[src/rtl/exe_pkg.sv]
// exe_pkg: shared encodings for the execute stage.
//   cmd_e      - ALU opcodes carried on execute_command_in
//   shift_e    - register-operand shift types (shifter[6:5])
//   FLAG_*     - NZCV bit positions within status words
//   fwd_mux    - operand forwarding select (used when EXE_FORWARDING_EN is defined)
package exe_pkg;

    typedef enum logic [3:0] {
        CMD_NOP = 4'b0000,
        CMD_MOV = 4'b0001,
        CMD_ADD = 4'b0010,
        CMD_ADC = 4'b0011,
        CMD_SUB = 4'b0100,
        CMD_SBC = 4'b0101,
        CMD_AND = 4'b0110,
        CMD_ORR = 4'b0111,
        CMD_EOR = 4'b1000,
        CMD_MVN = 4'b1001
    } cmd_e;

    typedef enum logic [1:0] {
        SH_LSL = 2'b00,
        SH_LSR = 2'b01,
        SH_ASR = 2'b10,
        SH_ROR = 2'b11
    } shift_e;

    localparam int FLAG_N = 3;
    localparam int FLAG_Z = 2;
    localparam int FLAG_C = 1;
    localparam int FLAG_V = 0;

    // 00 and the reserved 11 both keep the ID/EX value
    function automatic logic [31:0] fwd_mux(input logic [1:0] sel, input logic [31:0] id_val,
                                            input logic [31:0] mem_val, input logic [31:0] wb_val);
        return sel == 2'b01 ? mem_val : sel == 2'b10 ? wb_val : id_val;
    endfunction

endpackage

[src/rtl/val2_generator.sv]
// val2_generator: combinational second-operand generator for the execute stage.
//   val_rm             in  register operand to shift
//   shifter_operand    in  12-bit shifter field
//   instr_is_immediate in  selects rotated 8-bit immediate
//   mem_access         in  load/store: zero-extended 12-bit offset
//   val2               out resulting operand
module val2_generator
    import exe_pkg::*;
#(
    parameter int DATA_W = 32
) (
    input  logic [DATA_W-1:0] val_rm,
    input  logic [11:0]       shifter_operand,
    input  logic              instr_is_immediate,
    input  logic              mem_access,
    output logic [DATA_W-1:0] val2
);

    logic [4:0]          amt;
    logic [4:0]          rot;
    logic [DATA_W-1:0]   imm_ext;
    logic [2*DATA_W-1:0] imm_dbl;
    logic [2*DATA_W-1:0] rm_dbl;
    logic [DATA_W-1:0]   shifted;

    // Rotations are taken from the low half of a doubled word shifted right.
    always_comb begin
        amt     = shifter_operand[11:7];
        rot     = {shifter_operand[11:8], 1'b0};
        imm_ext = {{(DATA_W-8){1'b0}}, shifter_operand[7:0]};
        imm_dbl = {imm_ext, imm_ext} >> rot;
        rm_dbl  = {val_rm, val_rm} >> amt;
        shifted = shifter_operand[6:5] == SH_LSL ? val_rm << amt :
                  shifter_operand[6:5] == SH_LSR ? val_rm >> amt :
                  shifter_operand[6:5] == SH_ASR ? DATA_W'($signed(val_rm) >>> amt) :
                                                   rm_dbl[DATA_W-1:0];
        val2    = mem_access         ? {{(DATA_W-12){1'b0}}, shifter_operand} :
                  instr_is_immediate ? imm_dbl[DATA_W-1:0] : shifted;
    end

endmodule

[src/rtl/exe_stage.sv]
// exe_stage: execute stage of the 5-stage ARM pipeline.
// Builds Val2, runs the ALU, owns the NZCV status register, drives the branch
// redirect and registers results into the EX/MEM boundary (1-cycle latency).
//   clk, rst (async, active-low), freeze (hold EX/MEM regs and SR)
//   ID/EX inputs: control bits, execute_command_in, wb_reg_dest_in, pc/branch/operand data,
//                 instr_shifter_opperand_in, status_bits_in (carry-in source)
//   branch_taken_out / branch_address_out: combinational redirect
//   status_reg_out: NZCV register to ID
//   wb_en_out, mem_r_en_out, mem_w_en_out, wb_reg_dest_out, alu_result_out, store_data_out: EX/MEM
// Optional macro EXE_FORWARDING_EN adds fwd_sel_rn/fwd_sel_rm/mem_fwd_value/wb_fwd_value.
module exe_stage
    import exe_pkg::*;
#(
    parameter int DATA_W     = 32,
    parameter int REG_ADDR_W = 4
) (
    input  logic                  clk,
    input  logic                  rst,
    input  logic                  freeze,
    input  logic                  wb_en_in,
    input  logic                  mem_r_en_in,
    input  logic                  mem_w_en_in,
    input  logic                  branch_taken_in,
    input  logic                  do_update_sr_in,
    input  logic                  instr_is_immediate_in,
    input  logic [3:0]            execute_command_in,
    input  logic [REG_ADDR_W-1:0] wb_reg_dest_in,
    input  logic [DATA_W-1:0]     pc_plus_four_in,
    input  logic [DATA_W-1:0]     branch_immediate_in,
    input  logic [DATA_W-1:0]     val_rn_in,
    input  logic [DATA_W-1:0]     val_rm_in,
    input  logic [11:0]           instr_shifter_opperand_in,
    input  logic [3:0]            status_bits_in,
`ifdef EXE_FORWARDING_EN
    input  logic [1:0]            fwd_sel_rn,
    input  logic [1:0]            fwd_sel_rm,
    input  logic [DATA_W-1:0]     mem_fwd_value,
    input  logic [DATA_W-1:0]     wb_fwd_value,
`endif
    output logic                  branch_taken_out,
    output logic [DATA_W-1:0]     branch_address_out,
    output logic [3:0]            status_reg_out,
    output logic                  wb_en_out,
    output logic                  mem_r_en_out,
    output logic                  mem_w_en_out,
    output logic [REG_ADDR_W-1:0] wb_reg_dest_out,
    output logic [DATA_W-1:0]     alu_result_out,
    output logic [DATA_W-1:0]     store_data_out
);

    logic [DATA_W-1:0] rn;
    logic [DATA_W-1:0] rm;
    logic [DATA_W-1:0] val2;
    logic [DATA_W-1:0] opb;
    logic [DATA_W:0]   sum;
    logic [DATA_W-1:0] result;
    logic [3:0]        nzcv;
    logic              cin;
    logic              carry_in;
    logic              arith;
    logic              sub_op;
    logic              overflow;
    logic              cmd_valid;

`ifdef EXE_FORWARDING_EN
    assign rn = fwd_mux(fwd_sel_rn, val_rn_in, mem_fwd_value, wb_fwd_value);
    assign rm = fwd_mux(fwd_sel_rm, val_rm_in, mem_fwd_value, wb_fwd_value);
`else
    assign rn = val_rn_in;
    assign rm = val_rm_in;
`endif

    assign branch_taken_out   = branch_taken_in;
    assign branch_address_out = pc_plus_four_in + (branch_immediate_in << 2);

    val2_generator #(.DATA_W(DATA_W)) u_val2 (
        .val_rm             (rm),
        .shifter_operand    (instr_shifter_opperand_in),
        .instr_is_immediate (instr_is_immediate_in),
        .mem_access         (mem_r_en_in | mem_w_en_in),
        .val2               (val2)
    );

    // One adder serves all four arithmetic ops: subtraction adds ~Val2 with a
    // carry-in of 1 (SUB) or Cin (SBC), so sum[DATA_W] is directly NOT borrow.
    always_comb begin
        cin       = status_bits_in[FLAG_C];
        sub_op    = execute_command_in == CMD_SUB || execute_command_in == CMD_SBC;
        arith     = sub_op || execute_command_in == CMD_ADD || execute_command_in == CMD_ADC;
        cmd_valid = execute_command_in >= CMD_MOV && execute_command_in <= CMD_MVN;
        opb       = sub_op ? ~val2 : val2;
        carry_in  = execute_command_in == CMD_SUB ? 1'b1 :
                    execute_command_in == CMD_ADD ? 1'b0 : cin;
        sum       = {1'b0, rn} + {1'b0, opb} + {{DATA_W{1'b0}}, carry_in};
        overflow  = (rn[DATA_W-1] == opb[DATA_W-1]) && (sum[DATA_W-1] != rn[DATA_W-1]);
        case (execute_command_in)
            CMD_MOV: result = val2;
            CMD_MVN: result = ~val2;
            CMD_ADD,
            CMD_ADC,
            CMD_SUB,
            CMD_SBC: result = sum[DATA_W-1:0];
            CMD_AND: result = rn & val2;
            CMD_ORR: result = rn | val2;
            CMD_EOR: result = rn ^ val2;
            default: result = '0;
        endcase
        nzcv[FLAG_N] = result[DATA_W-1];
        nzcv[FLAG_Z] = result == '0;
        nzcv[FLAG_C] = arith ? sum[DATA_W] : status_bits_in[FLAG_C];
        nzcv[FLAG_V] = arith ? overflow : status_bits_in[FLAG_V];
    end

    // Undefined opcodes leave the status register untouched even with S set.
    always_ff @(posedge clk or negedge rst) begin
        if (!rst) begin
            status_reg_out <= '0;
        end else if (!freeze && do_update_sr_in && cmd_valid) begin
            status_reg_out <= nzcv;
        end
    end

    always_ff @(posedge clk or negedge rst) begin
        if (!rst) begin
            wb_en_out       <= 1'b0;
            mem_r_en_out    <= 1'b0;
            mem_w_en_out    <= 1'b0;
            wb_reg_dest_out <= '0;
            alu_result_out  <= '0;
            store_data_out  <= '0;
        end else if (!freeze) begin
            wb_en_out       <= wb_en_in;
            mem_r_en_out    <= mem_r_en_in;
            mem_w_en_out    <= mem_w_en_in;
            wb_reg_dest_out <= wb_reg_dest_in;
            alu_result_out  <= result;
            store_data_out  <= rm;
        end
    end

endmodule

[config.mk]
export PLATFORM = asap7
export DESIGN_NAME = exe_stage
export DESIGN_NICKNAME = d
export VERILOG_FILES = /design/src/rtl/exe_pkg.sv /design/src/rtl/val2_generator.sv /design/src/rtl/exe_stage.sv
export SDC_FILE = /design/constraint.sdc
export NUM_CORES = 1
export LEC_CHECK = 0
export BUFFER_PORTS_ARGS = -buffer_cell BUFx2_ASAP7_75t_R
export CORE_AREA = 3 3 33.7 26.3
export CORNER = BC
export CTS_CLUSTER_DIAMETER = 5
export DETAILED_ROUTE_END_ITERATION = 12
export DIE_AREA = 0 0 36.7 29.3
export GPL_ROUTABILITY_DRIVEN = 0
export HOLD_SLACK_MARGIN = 5.0
export PLACE_DENSITY = 0.59
export SYNTH_ARGS = -nofsm -noshare
export SYNTH_HDL_FRONTEND = slang
export SYNTH_SLANG_ARGS = --single-unit
export TNS_END_PERCENT = 10
[constraint.sdc]
# times in ps, capacitances in fF
create_clock -name clk -period 1130 [get_ports clk]
set_input_delay 169.5 -clock clk [delete_from_list [all_inputs] [get_ports clk]]
set_output_delay 169.5 -clock clk [all_outputs]
set_load 5 [all_outputs]
==> metrics.md, run 1 <==
| Metric | Value |
|---|---|
| Run status | completed |
| Seq pwr share | 15.0% |
| Post-Syn Area | 273.5 µm² |
| Worst-Skew Late Latency | 44 ps |
| Post-placement cell count | 2818 |
| Post-Route WL | 10420 µm |
| Int Power | 0.0003600 W |
| CTS tree | built |
| M2 Resource Use GR | 24.52% |
| Share of layout cells above drive strength 1 | 43.36% |
| Max stage delay on crit path | 30 ps |
| IO Port Bufs | 258 |
| Pre-CTS setup slack | 103.5 ps |
| Commonest non-fill, non-tap cell in the layout | BUFx2 |
| Cts bufs inserted | 9 |
| Synthesis warning total | 1 |
| Gr busiest metal | M2 |
| Clk buf depth | 2 |
| Setup slack after layout | 102.8 ps |
| Slew @ Worst Pin | 245.8 ps |
| Max IR drop VDD | 0.0009611 V |
| Sw Share | 46.58% |
| Root Driver | BUFx8 |
| Die width | 36.70 µm |
| Clock sinks | 75 |
| Htree depth | 3 |
| Global-route wire length before repair | 14490 µm |
| DR iter-0 viols | 856 |
| Routed wl M4 | 1962 µm |
| Async S/R FF share, synth | 100.0% |
| WP data required | 961 ps |
| Setup bufs post-CTS | 0 |
| DP HPWL | 8381 µm |
| Routed wl M3 | 4268 µm |
| Die Area | 1075 µm² |
| Final core utilization | 41.27% |
| Design Area, Final | 290.5 µm² |
| Largest net degree at the start of global routing | 90 |
| Routed vias | 26870 |
| # setup viols final | 0 |
| Area delta synth->final | 6.199% |
| Leak | 182.3 nW |
| Power density cells | 2321 nW/µm² |
| Final Hold Vio Count | 0 |
| Detail Route Antenna Nets | 0 |
| Relative slew slack | 23.20% |
| Total grt overflow | 0 |
| PostCTS Resize Cnt | 0 |
| Clock period minus worst slack | 1027 ps |
| Sequential share of the synthesized area | 10.39% |
| Critical path capture point type | output port |
| Number of synthesized register bits | 75 |
| Top cell type's share of synthesized area | 10.39% |
| Setup crit start kind | input pin |
| Area leader, netlist | DFFASRHQNx1 |
| Antenna cells | 0 |
| CP Max Fanout | 3 |
| Synth unique cells | 50 |
| Psw | 0.0003141 W |
| Num ports | 269 |
| Fin Clk Skew | 0 ps |
| GRT M3 Usage | 18.75% |
| MaxCap Viol Count | 0 |
| DRT M2 WL | 3533 µm |
| Comb power frac | 71.7% |
| HP Class | register to register |
| RSZ-0062 raised after global routing | false |
| Clk slew on worst S/H paths | 12 ps |
| Initial Utilization | 38.86% |
| GR Util All Layers | 10.92% |
| Core Region | 703.9 µm² |
| Non-filler cells, final | 2833 |
| DR DRC count | 0 |
| CTS Hold Buffers Added | 0 |
| Post-DR vias/cell | 9.483 |
| Syn avg cell area | 0.1115 µm² |
| Most used cell, CP | MAJx2 |
| DRT Pass-1 Iters | 6 |
| Post-Synthesis Cells | 2454 |
| Fmax | 973.5 MHz |
| Data arrival, critical path | 858 ps |
| Final Max Tran Viols | 0 |
| Die Y | 29.30 µm |
| Placed Instance Area | 288.1 µm² |
| DR WL/cell | 3.678 µm |
| Clock power frac | 13.4% |
| Fin Setup TNS | 0 ps |
| Rows | 85 |
| Nets | 2787 |
| Post-route clock period utilization | 90.91% |
| Top post-synthesis cells by area | DFFASRHQNx1, OA21x2, AO21x1, XNOR2x2, OA211x2 |
| Vias in the first global route | 22560 |
| M4 GRT Util | 6.495% |
| CP max-delay cell | OA211x2 |
| Dominant synthesized flop cell | DFFASRHQNx1 |
| Commonest cells after routing, fill and taps aside | BUFx2, AO21x1, OA21x2 |
| CP Class | input pin to output port |
-- routing by layer --
| metal | share of wire [%] | up-vias |
|---|---|---|
| M7 | 0 | - |
| M6 | 0.45 | 0 |
| M5 | 5.8 | 24 |
| M4 | 19 | 424 |
| M3 | 41 | 2697 |
| M2 | 34 | 14450 |
| M1 | - | 9273 |
-- power by group through the flow --
stage / Sequential [W] / Clock, W / Combinational (W)
global route: 0.000102 / 0.0000948 / 0.000496
CTS: 0.000101 / 0.0000913 / 0.000478
detailed placement: 0.000103 / 0 / 0.000477
global placement: 0.000103 / 0 / 0.000474
finish: 0.000101 / 0.0000900 / 0.000483
floorplan: 0.000102 / 0 / 0.000388
-- worst paths after layout --
check / startpoint / cells after the start / end / slack (ps)
min in group asynchronous: rst / 1 / alu_result_out[11]$_DFFE_PN0N_ / 140
max in group asynchronous: rst / 2 / store_data_out[9]$_DFFE_PN0N_ / 878
min reg2reg: alu_result_out[24]$_DFFE_PN0N_ / 1 / alu_result_out[24]$_DFFE_PN0N_ / 40
max: branch_immediate_in[0] / 35 / branch_address_out[31] / 103
max reg2reg: store_data_out[8]$_DFFE_PN0N_ / 3 / store_data_out[8]$_DFFE_PN0N_ / 1036
min: alu_result_out[24]$_DFFE_PN0N_ / 1 / alu_result_out[24]$_DFFE_PN0N_ / 40
-- cells by family after synthesis --
logic type | synth area share, %
fa+ha+maj | 2.473
simple gates | 29.07
buf+inv | 8.657
other cells | 0.01599
compound gates | 42.35
flops | 10.39
xor+xnor | 7.047
-- synthesized netlist by cell type, types with 3 or more instances --
| master | n |
|---|---|
| AND4x1 | 30 |
| MAJx2 | 36 |
| AOI22x1 | 12 |
| BUFx6f | 3 |
| OAI21x1 | 43 |
| OA31x2 | 22 |
| AO222x2 | 7 |
| AOI21x1 | 49 |
| AO221x1 | 47 |
| OA33x2 | 14 |
| OA21x2 | 205 |
| AO32x1 | 20 |
| DFFASRHQNx1 | 75 |
| NAND2x1 | 161 |
| AOI221x1 | 8 |
| AO211x2 | 19 |
| AND3x1 | 106 |
| NAND3x1 | 13 |
| FAx1 | 10 |
| NOR2x1 | 76 |
| XOR2x2 | 13 |
| INVx1 | 190 |
| OR4x1 | 50 |
| OA211x2 | 139 |
| OR5x1 | 7 |
| NOR3x1 | 11 |
| XNOR2x2 | 105 |
| OR3x1 | 163 |
| AO21x1 | 212 |
| OA222x2 | 4 |
| AO31x2 | 21 |
| BUFx2 | 173 |
| AOI211x1 | 23 |
| AND5x1 | 11 |
| OAI22x1 | 6 |
| BUFx3 | 20 |
| AO22x1 | 87 |
| OR2x2 | 70 |
| AND2x2 | 167 |
| OA22x2 | 14 |
-- metrics by stage --
| step | hold slack, ps | power (W) |
|---|---|---|
| final | 40.12 | 0.0006742 |
| after global placement | 39.52 | 0.0005770 |
| after detailed placement | 39.61 | 0.0005795 |
| after global routing | 40.68 | 0.0006929 |
| after CTS | 39.89 | 0.0006701 |
| after floorplan | 38.04 | 0.0004898 |
-- area by class of cell --
cell class	instances	area [µm²]
clock buffers	14	2.260
flip-flops and latches	75	28.43
inverters	193	8.529
repair buffers	275	20.31
clock inverters	1	0.07290
multi-input cells	1987	221.4
fillers	3680	413.4
tie cells	75	3.281
well taps	213	6.211
-- worst max-delay path, delay by kind of cell --
family / cells / cell delay (ps)
fa+ha+maj: 18 / 368
compound gates: 6 / 154
buf+inv: 8 / 105
simple gates: 2 / 37
xor+xnor: 1 / 20
-- registers in the layout, indices dropped and copies added, names as in the netlist --
name / flops
status_reg_out: 4
wb_reg_dest_out: 4
mem_r_en_out: 1
store_data_out: 32
mem_w_en_out: 1
alu_result_out: 32
wb_en_out: 1
Note: power is estimated with default switching activity, not from simulation.
==> run 2, diff against run 1 <==
--- a/config.mk
+++ b/config.mk
@@ -5,15 +5,16 @@
 export SDC_FILE = /design/constraint.sdc
 export NUM_CORES = 1
 export LEC_CHECK = 0
+export ABC_AREA = 1
 export BUFFER_PORTS_ARGS = -buffer_cell BUFx2_ASAP7_75t_R
-export CORE_AREA = 3 3 33.7 26.3
+export CORE_AREA = 3 3 36 28
 export CORNER = BC
 export CTS_CLUSTER_DIAMETER = 5
 export DETAILED_ROUTE_END_ITERATION = 12
-export DIE_AREA = 0 0 36.7 29.3
+export DIE_AREA = 0 0 39 31
 export GPL_ROUTABILITY_DRIVEN = 0
 export HOLD_SLACK_MARGIN = 5.0
-export PLACE_DENSITY = 0.59
+export PLACE_DENSITY = 0.58
 export SYNTH_ARGS = -nofsm -noshare
 export SYNTH_HDL_FRONTEND = slang
 export SYNTH_SLANG_ARGS = --single-unit
==> run 2 against run 1 <==
Global-route usage down 1.0 points; via count up 2.7%; sequential power about the same; setup slack better by 120 ps; synthesized cell count up 24%; combinational power up 6.6%; non-clock buffer count up 5; flip-flop and latch count unchanged; sequential share of layout area down 1.3 points; utilization about the same; worst hold slack worse by 1.6 ps; critical endpoint unchanged; largest power group unchanged; the flow now finishes with violations (slew limit).
==> metrics.md, run 2 <==
| Metric | Value |
|---|---|
| CP Class | input pin to output port |
| MaxCap Viol Count | 0 (unchanged) |
| Most used cell, CP | AO21x1 |
| Multi-input gate area | 250.9 µm² (+13%) |
| DRT Pass-1 Iters | 4 (-2) |
| Final core utilization | 41.22% (-0.042 points) |
| Final Hold Vio Count | 0 (unchanged) |
| Setup slack after layout | 226.9 ps (+124.1 ps) |
| Routed vias | 27590 (+2.7%) |
| Share of layout cells above drive strength 1 | 17.61% (-26 points) |
| # setup viols final | 0 (unchanged) |
| Data arrival, critical path | 734 ps (-124 ps) |
| Post-Synthesis Cells | 3054 (+24%) |
| Fill cells | 4600 (+25%) |
| Area leader, netlist | AOI21x1 |
| Detail Route Antenna Nets | 0 (unchanged) |
| Post-placement cell count | 3478 (+23%) |
| Global-route wire length before repair | 14730 µm (+1.6%) |
| Power density cells | 2113 nW/µm² (-9.0%) |
| Crit path from | branch_immediate_in[0] |
| Sequential share of the synthesized area | 9.034% (-1.4 points) |
| WP data required | 961 ps (about the same) |
| HP Class | register to register |
| Total grt overflow | 0 (unchanged) |
| Clk slew on worst S/H paths | 16 ps (+4 ps) |
| Top-count cell post-synth | AOI21x1 |
| Slew @ Worst Pin | 332.4 ps (+86.59 ps) |
| Top post-synthesis cells by area | AOI21x1, OAI21x1, NOR2x1, NAND2x1, DFFASRHQNx1 |
| Worst hold path startpoint | alu_result_out[0]$_DFFE_PN0N_ |
| Violated checks | slew limit |
| Die Area | 1209 µm² (+12%) |
| Clock period minus worst slack | 903.1 ps (-124.1 ps) |
| Vias in the first global route | 23420 (+3.8%) |
| Async S/R FF share, synth | 100.0% (unchanged) |
| Biggest regs | alu_result_out x32, store_data_out x32 |
| Num ports | 269 (unchanged) |
| Top cell type's share of synthesized area | 17.79% (+7.4 points) |
| Flop-to-flop setup slack | 1046 ps (+10 ps) |
| DR iter-0 viols | 449 (-48%) |
| Rows | 91 (+7.1%) |
| Syn avg cell area | 0.1030 µm² (-7.6%) |
| Placed Instance Area | 331.1 µm² (+15%) |
| Synthesis warning total | 1 (unchanged) |
| Commonest non-fill, non-tap cell in the layout | AOI21x1 |
| Setup bufs post-CTS | 0 (unchanged) |
| Htree depth | 3 (unchanged) |
| DR DRC count | 0 (unchanged) |
| Post-Route WL | 10260 µm (-1.6%) |
| GR Util All Layers | 9.878% (-1.0 points) |
| Non-filler cells, final | 3494 (+23%) |
| Post-route clock period utilization | 79.92% (-11 points) |
| Fin Clk Skew | 0 ps (unchanged) |
| Design Area, Final | 333.6 µm² (+15%) |
| Number of synthesized register bits | 75 (unchanged) |
| Max IR drop VDD | 0.0007405 V (-23%) |
| Dominant synthesized flop cell | DFFASRHQNx1 |
| Max stage delay on crit path | 29 ps (about the same) |
| Relative slew slack | -3.863% (-27 points) |
| CP Max Fanout | 3 (unchanged) |
| CTS tree | built |
| Die Y | 31 µm (+5.8%) |
| Largest net degree at the start of global routing | 94 (+4.4%) |
| Initial Utilization | 38.88% (about the same) |
| IO Port Bufs | 258 (unchanged) |
| Final Max Tran Viols | 21 (+21) |
| Fmax | 1107 MHz (+14%) |
| Critical path capture point type | output port |
| Setup crit start kind | input pin |
| Post-Syn Area | 314.7 µm² (+15%) |
| Nets | 3432 (+23%) |
| DR WL/cell | 2.936 µm (-20%) |
| Commonest cells after routing, fill and taps aside | AOI21x1, OAI21x1, INVx1 |
| Worst-Skew Late Latency | 47 ps (+4 ps) |
| Clk buf depth | 2 (unchanged) |
| Post-DR vias/cell | 7.896 (-17%) |
| Run status | finished, violations left |
| Fin Setup TNS | 0 ps (unchanged) |
| DP HPWL | 8512 µm (+1.6%) |
| Core Region | 809.3 µm² (+15%) |
| PostCTS Resize Cnt | 0 (unchanged) |
| Leak | 187.1 nW (+2.6%) |
| Antenna cells | 0 (unchanged) |
| Most instantiated cells after synthesis | AOI21x1, OAI21x1, INVx1, NOR2x1, NAND2x1 |
| Reg area | 28.43 µm² (unchanged) |
| Root Driver | BUFx8 |
| RSZ-0062 raised after global routing | false |
| Cts bufs inserted | 9 (unchanged) |
| Die width | 39 µm (+6.3%) |
| Clock sinks | 75 (unchanged) |
| Synth unique cells | 43 (-14%) |
| Pre-CTS setup slack | 223.0 ps (+119.5 ps) |
| Reg-to-Reg Start | store_data_out[12]$_DFFE_PN0N_ |
| CP max-delay cell | FAx1 |
| Area delta synth->final | 6.018% |
| CTS Hold Buffers Added | 0 (unchanged) |
[run 2: logic make-up after synthesis]
| family | synth area share (%) |
|---|---|
| buffers and inverters | 11.23 |
| xor gates and xnor gates | 2.094 |
| DFF | 9.034 |
| and+or+nand+nor | 31.78 |
| other | 0.01390 |
| AOI/OAI and AO/OA | 45.07 |
| adders and majority gates | 0.7737 |
[run 2: worst paths after layout]
path | to | depth (start not counted)
setup reg to reg | store_data_out[12]$_DFFE_PN0N_ | 2
hold reg to reg | alu_result_out[0]$_DFFE_PN0N_ | 1
hold / removal | alu_result_out[0]$_DFFE_PN0N_ | 1
min in group asynchronous | store_data_out[12]$_DFFE_PN0N_ | 1
setup / recovery | branch_address_out[31] | 34
max in group asynchronous | alu_result_out[30]$_DFFE_PN0N_ | 2
[run 2: per-layer routing]
layer / share of wire (%) / up-vias / GRT usage (%) / wire length, µm
M1: - / 10340 / - / -
M2: 38 / 14980 / 23.64 / 3913
M3: 41 / 2009 / 16.86 / 4217
M4: 15 / 246 / 4.878 / 1579
M5: 5.3 / 13 / 3.199 / 540
M6: 0.058 / 0 / 0 / 6
M7: 0 / - / 0 / 0
[run 2: final cells by class]
| cell class | count | area share, % |
|---|---|---|
| multi-input combinational | 2354 | 75.20 |
| sequential | 75 | 8.522 |
| timing repair buffer | 280 | 6.310 |
| inverter | 466 | 6.245 |
| tap | 228 | 1.993 |
| tie | 75 | 0.9833 |
| clock buffer | 9 | 0.4720 |
| clock inverter | 7 | 0.2753 |
[run 2: metrics by stage]
step | hold slack, ps | power (W)
after global routing | 40.66 | 0.0007296
final | 38.53 | 0.0007049
after global placement | 37.97 | 0.0006093
after CTS | 38.74 | 0.0007028
after floorplan | 36.88 | 0.0005154
after detailed placement | 38.44 | 0.0006104
[run 2: worst max-delay path, delay by kind of cell]
| kind | cells | cell delay [ps] |
|---|---|---|
| compound gates | 16 | 275 |
| fa+ha+maj | 6 | 114 |
| simple gates | 4 | 46 |
| buf+inv | 7 | 98 |
| xor+xnor | 1 | 25 |
[run 2: where the power goes]
| group | switching, W | internal (W) |
|---|---|---|
| clock network | 0.0000510 | 0.0000408 |
| registers | 0.00000552 | 0.0000930 |
| logic | 0.000340 | 0.000175 |
